[src/rtl/xosera_pkg.sv]
// Shared types for the VRAM blit path: address/word types, blit mode and FSM state.
// The line-step helper keeps the wrap-around address arithmetic in one place.
package xosera_pkg;

    typedef logic [15:0] addr_t;
    typedef logic [15:0] word_t;

    typedef enum logic {
        BLIT_FILL = 1'b0,
        BLIT_COPY = 1'b1
    } blit_mode_t;

    typedef enum logic [1:0] {
        BLIT_IDLE = 2'd0,
        BLIT_RD   = 2'd1,
        BLIT_WR   = 2'd2,
        BLIT_DONE = 2'd3
    } blit_state_t;

    localparam int BLIT_CHANS = 2;
    localparam int BLIT_SRC   = 0;
    localparam int BLIT_DST   = 1;

    // Next address after one word; the modulo is only applied when leaving a line.
    function automatic addr_t blit_line_step(addr_t addr, addr_t modulo, logic line_end);
        addr_t step_addr;
        step_addr = addr + 16'd1;
        if (line_end) begin
            step_addr = step_addr + modulo;
        end
        return step_addr;
    endfunction

endpackage

[src/rtl/blit_rect_step.sv]
// Word/line counters plus the source and destination address steppers of the blitter.
// Loaded from the config at start, advanced once per acknowledged write.
module blit_rect_step
    import xosera_pkg::*;
(
    input  logic  clk,
    input  logic  reset_n_i,
    input  logic  load_i,
    input  logic  step_i,
    input  addr_t src_addr_i,
    input  addr_t dst_addr_i,
    input  addr_t src_mod_i,
    input  addr_t dst_mod_i,
    input  word_t width_i,
    input  word_t lines_i,
    output addr_t src_addr_o,
    output addr_t dst_addr_o,
    output logic  line_end_o,
    output logic  last_o
);

    word_t width_reg;
    word_t lines_reg;
    word_t word_cnt_reg;
    word_t line_cnt_reg;

    addr_t [BLIT_CHANS-1:0] load_addr;
    addr_t [BLIT_CHANS-1:0] load_mod;
    addr_t [BLIT_CHANS-1:0] chan_addr;

    assign load_addr = {dst_addr_i, src_addr_i};
    assign load_mod  = {dst_mod_i, src_mod_i};

    assign line_end_o = (word_cnt_reg == width_reg);
    // Last line reached; the engine combines this with line_end_o to finish.
    assign last_o     = (line_cnt_reg == lines_reg);

    assign src_addr_o = chan_addr[BLIT_SRC];
    assign dst_addr_o = chan_addr[BLIT_DST];

    generate
        for (genvar gi = 0; gi < BLIT_CHANS; gi++) begin : g_chan
            addr_t addr_reg;
            addr_t mod_reg;
            addr_t addr_next;

            assign addr_next     = blit_line_step(addr_reg, mod_reg, line_end_o);
            assign chan_addr[gi] = addr_reg;

            always_ff @(posedge clk) begin
                if (!reset_n_i) begin
                    addr_reg <= '0;
                    mod_reg  <= '0;
                end else if (load_i) begin
                    addr_reg <= load_addr[gi];
                    mod_reg  <= load_mod[gi];
                end else if (step_i) begin
                    addr_reg <= addr_next;
                end
            end
        end
    endgenerate

    always_ff @(posedge clk) begin
        if (!reset_n_i) begin
            width_reg    <= '0;
            lines_reg    <= '0;
            word_cnt_reg <= '0;
            line_cnt_reg <= '0;
        end else if (load_i) begin
            width_reg    <= width_i;
            lines_reg    <= lines_i;
            word_cnt_reg <= '0;
            line_cnt_reg <= '0;
        end else if (step_i) begin
            if (line_end_o) begin
                word_cnt_reg <= '0;
                line_cnt_reg <= line_cnt_reg + 16'd1;
            end else begin
                word_cnt_reg <= word_cnt_reg + 16'd1;
            end
        end
    end

endmodule

[src/rtl/blit_rect_engine.sv]
// Rectangle fill/copy initiator on the arbiter's blit port.
// Request fields are decoded from registered state, so they stay stable until acked.
module blit_rect_engine
    import xosera_pkg::*;
(
    input  logic       clk,
    input  logic       reset_n_i,
    input  logic       start_i,
    input  blit_mode_t mode_i,
    input  addr_t      src_addr_i,
    input  addr_t      dst_addr_i,
    input  addr_t      src_mod_i,
    input  addr_t      dst_mod_i,
    input  word_t      width_i,
    input  word_t      lines_i,
    input  word_t      fill_data_i,
    input  logic [3:0] wr_mask_i,
    output logic       busy_o,
    output logic       done_o,
    output logic       blit_sel_o,
    input  logic       blit_ack_i,
    output logic       blit_wr_o,
    output logic [3:0] blit_wr_mask_o,
    output addr_t      blit_addr_o,
    output word_t      blit_data_o,
    input  word_t      vram_data_i
);

    blit_state_t state_reg;
    blit_state_t state_next;

    blit_mode_t  mode_reg;
    word_t       fill_reg;
    word_t       data_reg;
    logic [3:0]  mask_reg;

    logic        load;
    logic        step;
    logic        data_ld;
    addr_t       src_addr;
    addr_t       dst_addr;
    logic        line_end;
    logic        last_line;

    blit_rect_step u_step (
        .clk        (clk),
        .reset_n_i  (reset_n_i),
        .load_i     (load),
        .step_i     (step),
        .src_addr_i (src_addr_i),
        .dst_addr_i (dst_addr_i),
        .src_mod_i  (src_mod_i),
        .dst_mod_i  (dst_mod_i),
        .width_i    (width_i),
        .lines_i    (lines_i),
        .src_addr_o (src_addr),
        .dst_addr_o (dst_addr),
        .line_end_o (line_end),
        .last_o     (last_line)
    );

    always_ff @(posedge clk) begin
        if (!reset_n_i) begin
            state_reg <= BLIT_IDLE;
            mode_reg  <= BLIT_FILL;
            fill_reg  <= '0;
            mask_reg  <= '0;
            data_reg  <= '0;
        end else begin
            state_reg <= state_next;
            if (load) begin
                mode_reg <= mode_i;
                fill_reg <= fill_data_i;
                mask_reg <= wr_mask_i;
            end
            if (data_ld) begin
                data_reg <= vram_data_i;
            end
        end
    end

    always_comb begin
        state_next     = state_reg;
        load           = 1'b0;
        step           = 1'b0;
        data_ld        = 1'b0;
        busy_o         = 1'b1;
        done_o         = 1'b0;
        blit_sel_o     = 1'b0;
        blit_wr_o      = 1'b0;
        blit_wr_mask_o = '0;
        blit_addr_o    = '0;
        blit_data_o    = '0;

        case (state_reg)
            BLIT_IDLE: begin
                busy_o = 1'b0;
                if (start_i) begin
                    load       = 1'b1;
                    state_next = (mode_i == BLIT_COPY) ? BLIT_RD : BLIT_WR;
                end
            end
            BLIT_RD: begin
                blit_sel_o  = 1'b1;
                blit_addr_o = src_addr;
                if (blit_ack_i) begin
                    data_ld    = 1'b1;
                    state_next = BLIT_WR;
                end
            end
            BLIT_WR: begin
                blit_sel_o     = 1'b1;
                blit_wr_o      = 1'b1;
                blit_wr_mask_o = mask_reg;
                blit_addr_o    = dst_addr;
                blit_data_o    = (mode_reg == BLIT_COPY) ? data_reg : fill_reg;
                if (blit_ack_i) begin
                    step = 1'b1;
                    if (line_end && last_line) begin
                        state_next = BLIT_DONE;
                    end else if (mode_reg == BLIT_COPY) begin
                        state_next = BLIT_RD;
                    end else begin
                        state_next = BLIT_WR;
                    end
                end
            end
            BLIT_DONE: begin
                done_o     = 1'b1;
                state_next = BLIT_IDLE;
            end
            default: begin
                state_next = BLIT_IDLE;
            end
        endcase
    end

endmodule

[config.mk]
export PLATFORM = ihp-sg13g2
export DESIGN_NAME = blit_rect_engine
export DESIGN_NICKNAME = d
export VERILOG_FILES = /design/src/rtl/xosera_pkg.sv /design/src/rtl/blit_rect_step.sv /design/src/rtl/blit_rect_engine.sv
export SDC_FILE = /design/constraint.sdc
export NUM_CORES = 1
export LEC_CHECK = 0
export BUFFER_PORTS_ARGS = -buffer_cell sg13g2_buf_2
export CAP_MARGIN = 0
export CORE_ASPECT_RATIO = 0.6
export CORE_UTILIZATION = 53
export DETAILED_ROUTE_END_ITERATION = 7
export MAX_ROUTING_LAYER = Metal4
export PLACE_DENSITY_LB_ADDON = 0.12
export SLEW_MARGIN = 20
export SYNTH_ARGS = -nofsm -noshare
export SYNTH_HDL_FRONTEND = slang
export SYNTH_SLANG_ARGS = --single-unit
[constraint.sdc]
create_clock -name clk -period 2.8 [get_ports clk]
set_clock_uncertainty 0.1 [all_clocks]
set_input_delay 0.56 -clock clk [delete_from_list [all_inputs] [get_ports clk]]
set_output_delay 0.56 -clock clk [all_outputs]
set_load 0.02 [all_outputs]
==> results.yml, run 1 <==
status:
  outcome: "complete, but fails checks"
  violations: "fanout limit, setup timing"
setup_path:
  slowest_delay_ns: 0.20
  cp_common_cell: "o21ai_1"
  r2r_slack_ns: -0.36
  path_delay_family: "compound AO/OA/AOI/OAI gates"
  criticalPathCategory: "register to register"
  cp_num_buf_inv: 4
  reg2reg_from: "u_step.dst_addr_o[0]"
  cp_cell_sequence: "o21ai_1 -> buf_1 -> a221oi_1 -> buf_2 -> a22oi_1 -> o21ai_1 -> and4_1 -> buf_1 -> nand4_1 -> and3_1 -> a221oi_1 -> a22oi_1 -> or3_1 -> buf_2 -> o21ai_1 -> a21oi_1 -> nor4_2 -> mux2_1 -> mux2_1 -> xnor2_1 -> a21oi_1"
  r2r_cells: 21
  crit_path_max_fanout: 4
  crit_path_start_kind: "register"
  cpMaxStageDelayCell: "dfrbpq_2"
  reg2reg_to: "u_step.dst_addr_o[15]"
  arrival_ns: 3.31
  timing.critical_path.to_type: "register"
  required_ns: 2.95
global_route:
  grt_usage: 0.1639
  antenna_found_initial: 0
  grt_pass1_wl_um: 73670
  grt_pass1_vias: 11560
  grt_max_degree: 17
  overflow: 0
placement:
  place_inst: 1835
  portBuffers: 176
  dp_hpwl_um: 36700
  place_congestion: 0.6526
finish:
  drive_gt1_frac: 0.1579
  largest_reg_flops: 32
  fin_nets: 2089
  area_delta_synth_final_pct: 27.32
  antennaDiodeCount: 0
  fin_util: 0.6865
  layout.cells.non_filler: 1957
synthesis:
  synth-seq-cells: 167
  yosysUniqueCellTypes: 34
  syn_inst: 1430
  syn_area_sq_um: 19800
  avgSynthCellArea_sq_um: 13.85
  ys_warn_count: 1
  netlist_top_cells_area: "dfrbpq_1 (41%), nand2_1 (10%), a21oi_1 (7.7%)"
  ys_seq_area_frac: 0.4132
  synth_top_cell_area_share: 0.4132
  yosys.area.top_type: "dfrbpq_1"
sta:
  fmax_mhz: 316.6
  slew_headroom: 0.8354
  fin_crit_sh: 1.128
  finalHoldViolCount: 0
  worstMarginPinSlew_ns: 0.4127
  period_needed_ns: 3.158
  fin_ws_ns: -0.3582
  slew_violations: 0
  drv_fanout: 1
  rsz0062_at_grt: "yes"
  finalSetupViolCount: 8
power_and_ir_drop:
  p_leak_uw: 0.8518
  pwr_density_cell_nw_per_um2: 282.5
  p_total_uw: 7123
  ir_worst_vdd_uv: 6789
floorplanning:
  initial_core_util: 0.5392
  io_pins: 177
  num_tap_cells: 0
  die_width_um: 284.5
  fp.dieH_um: 184.7
  die-area_sq_um: 52560
  rows: 39
  core_area_sq_um: 36730
drt:
  route.detailed.drc: 0
  dr.pass1.iters: 4
  drt-initial-drc-count: 658
  wl_um: 47240
  vias: 11010
  routedWlPerCell_um: 24.14
  avgViaCountPerCell: 5.624
  ant_nets: 0
flow_run:
  drv_cap: 0
clock_network:
  cts.path.max_buffers: 3
  cts-root-buf: "buf_8"
  clk_pin_slew_ns: 0.03
  cts_htree_levels: 5
  cts.hold.buffers_added: 0
  tritoncts_num_sinks: 167
  cts_tree: "done"
  cts_buffers: 49
  clock_latency_ns: 0.38
min_path:
  hp-class: "register to register"
  hold_end: "data_reg[4]"
  whs_path_depth: 2
  hold_path_startpoint: "data_reg[4]"
[where the power goes]
part / switching [uW] / internal [uW] / total (uW)
clock: 822 / 1700 / 2530
sequential: 125 / 3450 / 3580
combinational: 622 / 398 / 1020
total: 1570 / 5550 / 7120
[synthesized netlist by cell type]
| cell type | count |
|---|---|
| nand2_1 | 280 |
| a21oi_1 | 169 |
| dfrbpq_1 | 167 |
| nor2_1 | 130 |
| buf_1 | 116 |
| xnor2_1 | 91 |
| o21ai_1 | 64 |
| nand3_1 | 61 |
| inv_1 | 50 |
| xor2_1 | 38 |
| nor3_1 | 37 |
| a22oi_1 | 33 |
| nand2b_1 | 28 |
| and2_1 | 23 |
| a221oi_1 | 19 |
| nand4_1 | 17 |
| or2_1 | 16 |
| a21o_1 | 15 |
| and3_1 | 13 |
| buf_2 | 11 |
| mux2_1 | 9 |
| or3_1 | 8 |
| nor2b_1 | 6 |
| buf_8 | 5 |
| and4_1 | 4 |
| buf_4 | 4 |
| nand3b_1 | 4 |
| nor4_1 | 4 |
| nor4_2 | 3 |
| a21oi_2 | 1 |
| nand2_2 | 1 |
| nor2_2 | 1 |
| nor3_2 | 1 |
| tiehi | 1 |
[worst min-delay path, delay by kind of cell, from the launching register on]
kind | cells | cell delay, ns
compound gates | 1 | 0.05
simple gates | 1 | 0.04
flops | 1 | 0.17
[placed cells by master (no fill, tap or decap), types with 11 or more instances in the layout]
cell	synthesis	final
xor2_1	38	38
nor2_1	130	122
nand2b_1	28	28
nand4_1	17	17
a21oi_1	169	158
nor3_1	37	32
nand2_1	280	275
dfrbpq_1	167	158
a21oi_2	1	12
inv_1	50	56
buf_2	11	207
tiehi	1	167
a221oi_1	19	19
and3_1	13	11
xnor2_1	91	91
a22oi_1	33	33
o21ai_1	64	64
or2_1	16	16
and2_1	23	21
buf_1	116	231
buf_8	5	35
a21o_1	15	15
nand3_1	61	61
buf_16	0	16
[worst max-delay path by stage]
stage                                           start                     to  cells past startpoint
final                            u_step.dst_addr_o[0]  u_step.dst_addr_o[15]                     21
after global placement    u_step.g_chan[1].mod_reg[2]  u_step.dst_addr_o[15]                     18
after detailed placement         u_step.dst_addr_o[0]  u_step.dst_addr_o[15]                     18
after floorplan                  u_step.dst_addr_o[2]  u_step.dst_addr_o[15]                     22
after CTS                        u_step.dst_addr_o[0]  u_step.dst_addr_o[15]                     20
after global routing             u_step.dst_addr_o[0]  u_step.dst_addr_o[15]                     21
[metrics by stage]
| stage | worst slack, ns | setup TNS [ns] | hold WS (ns) | area (sq um) |
|---|---|---|---|---|
| floorplan | 0.002760 | 0 | 0.1766 | 21030 |
| CTS | -0.1750 | -0.9898 | 0.2001 | 25070 |
| global route | -0.5681 | -3.972 | 0.2154 | 25210 |
| finish | -0.3582 | -1.644 | 0.2007 | 25210 |
| global placement | -0.07907 | -0.07907 | 0.1873 | 22950 |
| detailed placement | -0.2151 | -0.8556 | 0.1902 | 22950 |
[cells by family after synthesis]
family | synth area share
simple gates | 0.2644
compound gates | 0.1491
buf+inv | 0.07019
flops | 0.4132
xor+xnor | 0.09456
mux | 0.008247
other cells | 0.0003665
[area by class of cell]
class / count / area (sq um)
Multi-Input combinational cell: 1076 / 10370
Timing Repair Buffer: 441 / 3616
Fill cell: 1879 / 11510
Clock buffer: 49 / 1504
Sequential cell: 167 / 8197
Inverter: 50 / 274.0
Tie cell: 167 / 1212
Clock inverter: 7 / 38.10
[per-layer routing]
metal   vias to the layer above  global-route usage  wire length, um
Metal1                     5764                   -                -
Metal2                     4932              0.2769            23510
Metal3                      310              0.2012            21990
Metal4                        0            0.002757             1743
Metal5                        -                   -                0
[repair_timing]
action                                  in CTS  in global routing
pin swaps                                   35                 50
endpoints found under the setup margin       6                 20
cloned                                       0                  0
setup buffers                               68                 31
resized for setup                           28                 38
No activity file was read; power rests on OpenSTA's default activity.
==> run 2: changes to the inputs <==
--- a/config.mk
+++ b/config.mk
@@ -8,7 +8,7 @@
 export BUFFER_PORTS_ARGS = -buffer_cell sg13g2_buf_2
 export CAP_MARGIN = 0
 export CORE_ASPECT_RATIO = 0.6
-export CORE_UTILIZATION = 53
+export CORE_UTILIZATION = 56
 export DETAILED_ROUTE_END_ITERATION = 7
 export MAX_ROUTING_LAYER = Metal4
 export PLACE_DENSITY_LB_ADDON = 0.12
==> constraint.sdc (replaced) <==
create_clock -name clk -period 3.23 [get_ports clk]
set_clock_uncertainty 0.1 [all_clocks]
set_input_delay 0.646 -clock clk [delete_from_list [all_inputs] [get_ports clk]]
set_output_delay 0.646 -clock clk [all_outputs]
set_load 0.02 [all_outputs]
==> results.yml, run 2 (synthesis gave the netlist of run 1 again) <==
placement:
  portBuffers: 176
  place_congestion: 0.6479
  dp_hpwl_um: 35660
floorplanning:
  fp.dieH_um: 180.7
  die_width_um: 277.8
  die-area_sq_um: 50180
  rows: 38
  num_tap_cells: 0
  io_pins: 177
  core_area_sq_um: 34820
  initial_core_util: 0.5687
setup_path:
  timing.critical_path.to_type: "register"
  required_ns: 3.37
  criticalPathCategory: "register to register"
  crit_path_start_kind: "register"
  crit_path_max_fanout: 5
  arrival_ns: 3.30
clock_network:
  tritoncts_num_sinks: 167
  cts_tree: "done"
  cts.hold.buffers_added: 0
  cts_htree_levels: 5
  cts_buffers: 49
  clock_latency_ns: 0.37
  cts-root-buf: "buf_8"
  clk_pin_slew_ns: 0.03
  cts.path.max_buffers: 3
sta:
  drv_fanout: 1
  slew_violations: 0
  fmax_mhz: 316.8
  rsz0062_at_grt: "yes"
  finalHoldViolCount: 0
  worstMarginPinSlew_ns: 0.4727
  fin_crit_sh: 0.9772
  finalSetupTns_ns: 0
  period_needed_ns: 3.156
  finalSetupViolCount: 0
  slew_headroom: 0.8115
drt:
  avgViaCountPerCell: 5.747
  route.detailed.drc: 0
  dr.pass1.iters: 5
  drt-initial-drc-count: 638
  wl_um: 45170
  ant_nets: 0
  vias: 10660
  routedWlPerCell_um: 24.35
flow_run:
  drv_cap: 0
finish:
  fin_util: 0.6969
  drive_gt1_frac: 0.1375
  mostFrequentLayoutCells: "nand2_1 (280), buf_2 (178), tiehi (167)"
  antennaDiodeCount: 0
  fill_cells: 1750
  area.sequential_sq_um: 8199
  final_common_cell: "nand2_1"
  fin_nets: 1987
  multiInputGateArea_sq_um: 10260
  area_delta_synth_final_pct: 22.54
  largest_reg_flops: 32
global_route:
  overflow: 0
  antenna_found_initial: 0
  grt_pass1_wl_um: 70310
  grt_max_degree: 17
  grt_pass1_vias: 10930
  grt_usage: 0.1604
status:
  violations: "fanout limit"
  outcome: "complete, but fails checks"
power_and_ir_drop:
  p_leak_uw: 0.7819
  pwr_density_cell_nw_per_um2: 252.5
  ir_worst_vdd_uv: 5832
min_path:
  hp-class: "register to register"
-- run 2: through the flow --
step | cell area [sq um] | hold slack [ns] | total power, uW | worst slack [ns] | cells
floorplan | 21010 | 0.1766 | 3655 | 0.3116 | 1596
global placement | 22370 | 0.1867 | 3904 | 0.1327 | 1758
detailed placement | 22370 | 0.1883 | 3921 | -0.03809 | 1758
CTS | 23940 | 0.1961 | 6115 | 0.0008160 | 1817
global route | 24270 | 0.2088 | 6351 | -0.1157 | 1855
finish | 24270 | 0.1941 | 6128 | 0.07376 | 1855
-- run 2: worst paths after layout --
check | depth (start not counted) | slack (ns) | end | from
max reg2reg | 19 | 0.07 | u_step.dst_addr_o[15] | u_step.g_chan[1].mod_reg[0]
min | 2 | 0.19 | fill_reg[0] | fill_reg[0]
max | 19 | 0.07 | u_step.dst_addr_o[15] | u_step.g_chan[1].mod_reg[0]
min reg2reg | 2 | 0.19 | fill_reg[0] | fill_reg[0]
-- run 2: repair_timing --
action / in CTS / in global routing
pin swaps: 1 / 32
setup endpoints to repair: 1 / 6
gates cloned: 0 / 0
gates resized for setup: 0 / 21
setup buffers: 3 / 38
-- run 2: per-layer routing --
layer   vias up  part of all wire  wire length (um)  track usage
Metal1     5555                 -                 -            -
Metal5        -                 0                 0            -
Metal4        0             0.039              1783     0.002563
Metal2     4787              0.50             22770       0.2720
Metal3      318              0.46             20620       0.1971
-- run 2: where the power goes --
group / internal (uW) / switching (uW)
registers: 2990 / 120
clock network: 1480 / 713
logic: 319 / 507
-- run 2: layout make-up --
| type | count | share of cell area |
|---|---|---|
| Clock buffer | 49 | 0.06199 |
| Clock inverter | 7 | 0.001570 |
| Inverter | 50 | 0.01122 |
| Multi-Input combinational cell | 1076 | 0.4227 |
| Sequential cell | 167 | 0.3379 |
| Tie cell | 167 | 0.04995 |
| Timing Repair Buffer | 339 | 0.1147 |
-- run 2: worst max-delay path, stage by stage, from the launching register on --
cell and delay [ns]:
dfrbpq_2 0.20, o21ai_1 0.09, a221oi_1 0.24, buf_1 0.15, a21oi_2 0.09, o21ai_1 0.12, and4_1 0.23, nand4_1 0.15
and3_2 0.15, a221oi_1 0.21, a22oi_1 0.14, buf_1 0.10, nor4_2 0.18, and2_1 0.14, o21ai_1 0.08, nor4_2 0.16
mux2_1 0.20, mux2_1 0.13, xnor2_1 0.09, a21oi_1 0.07
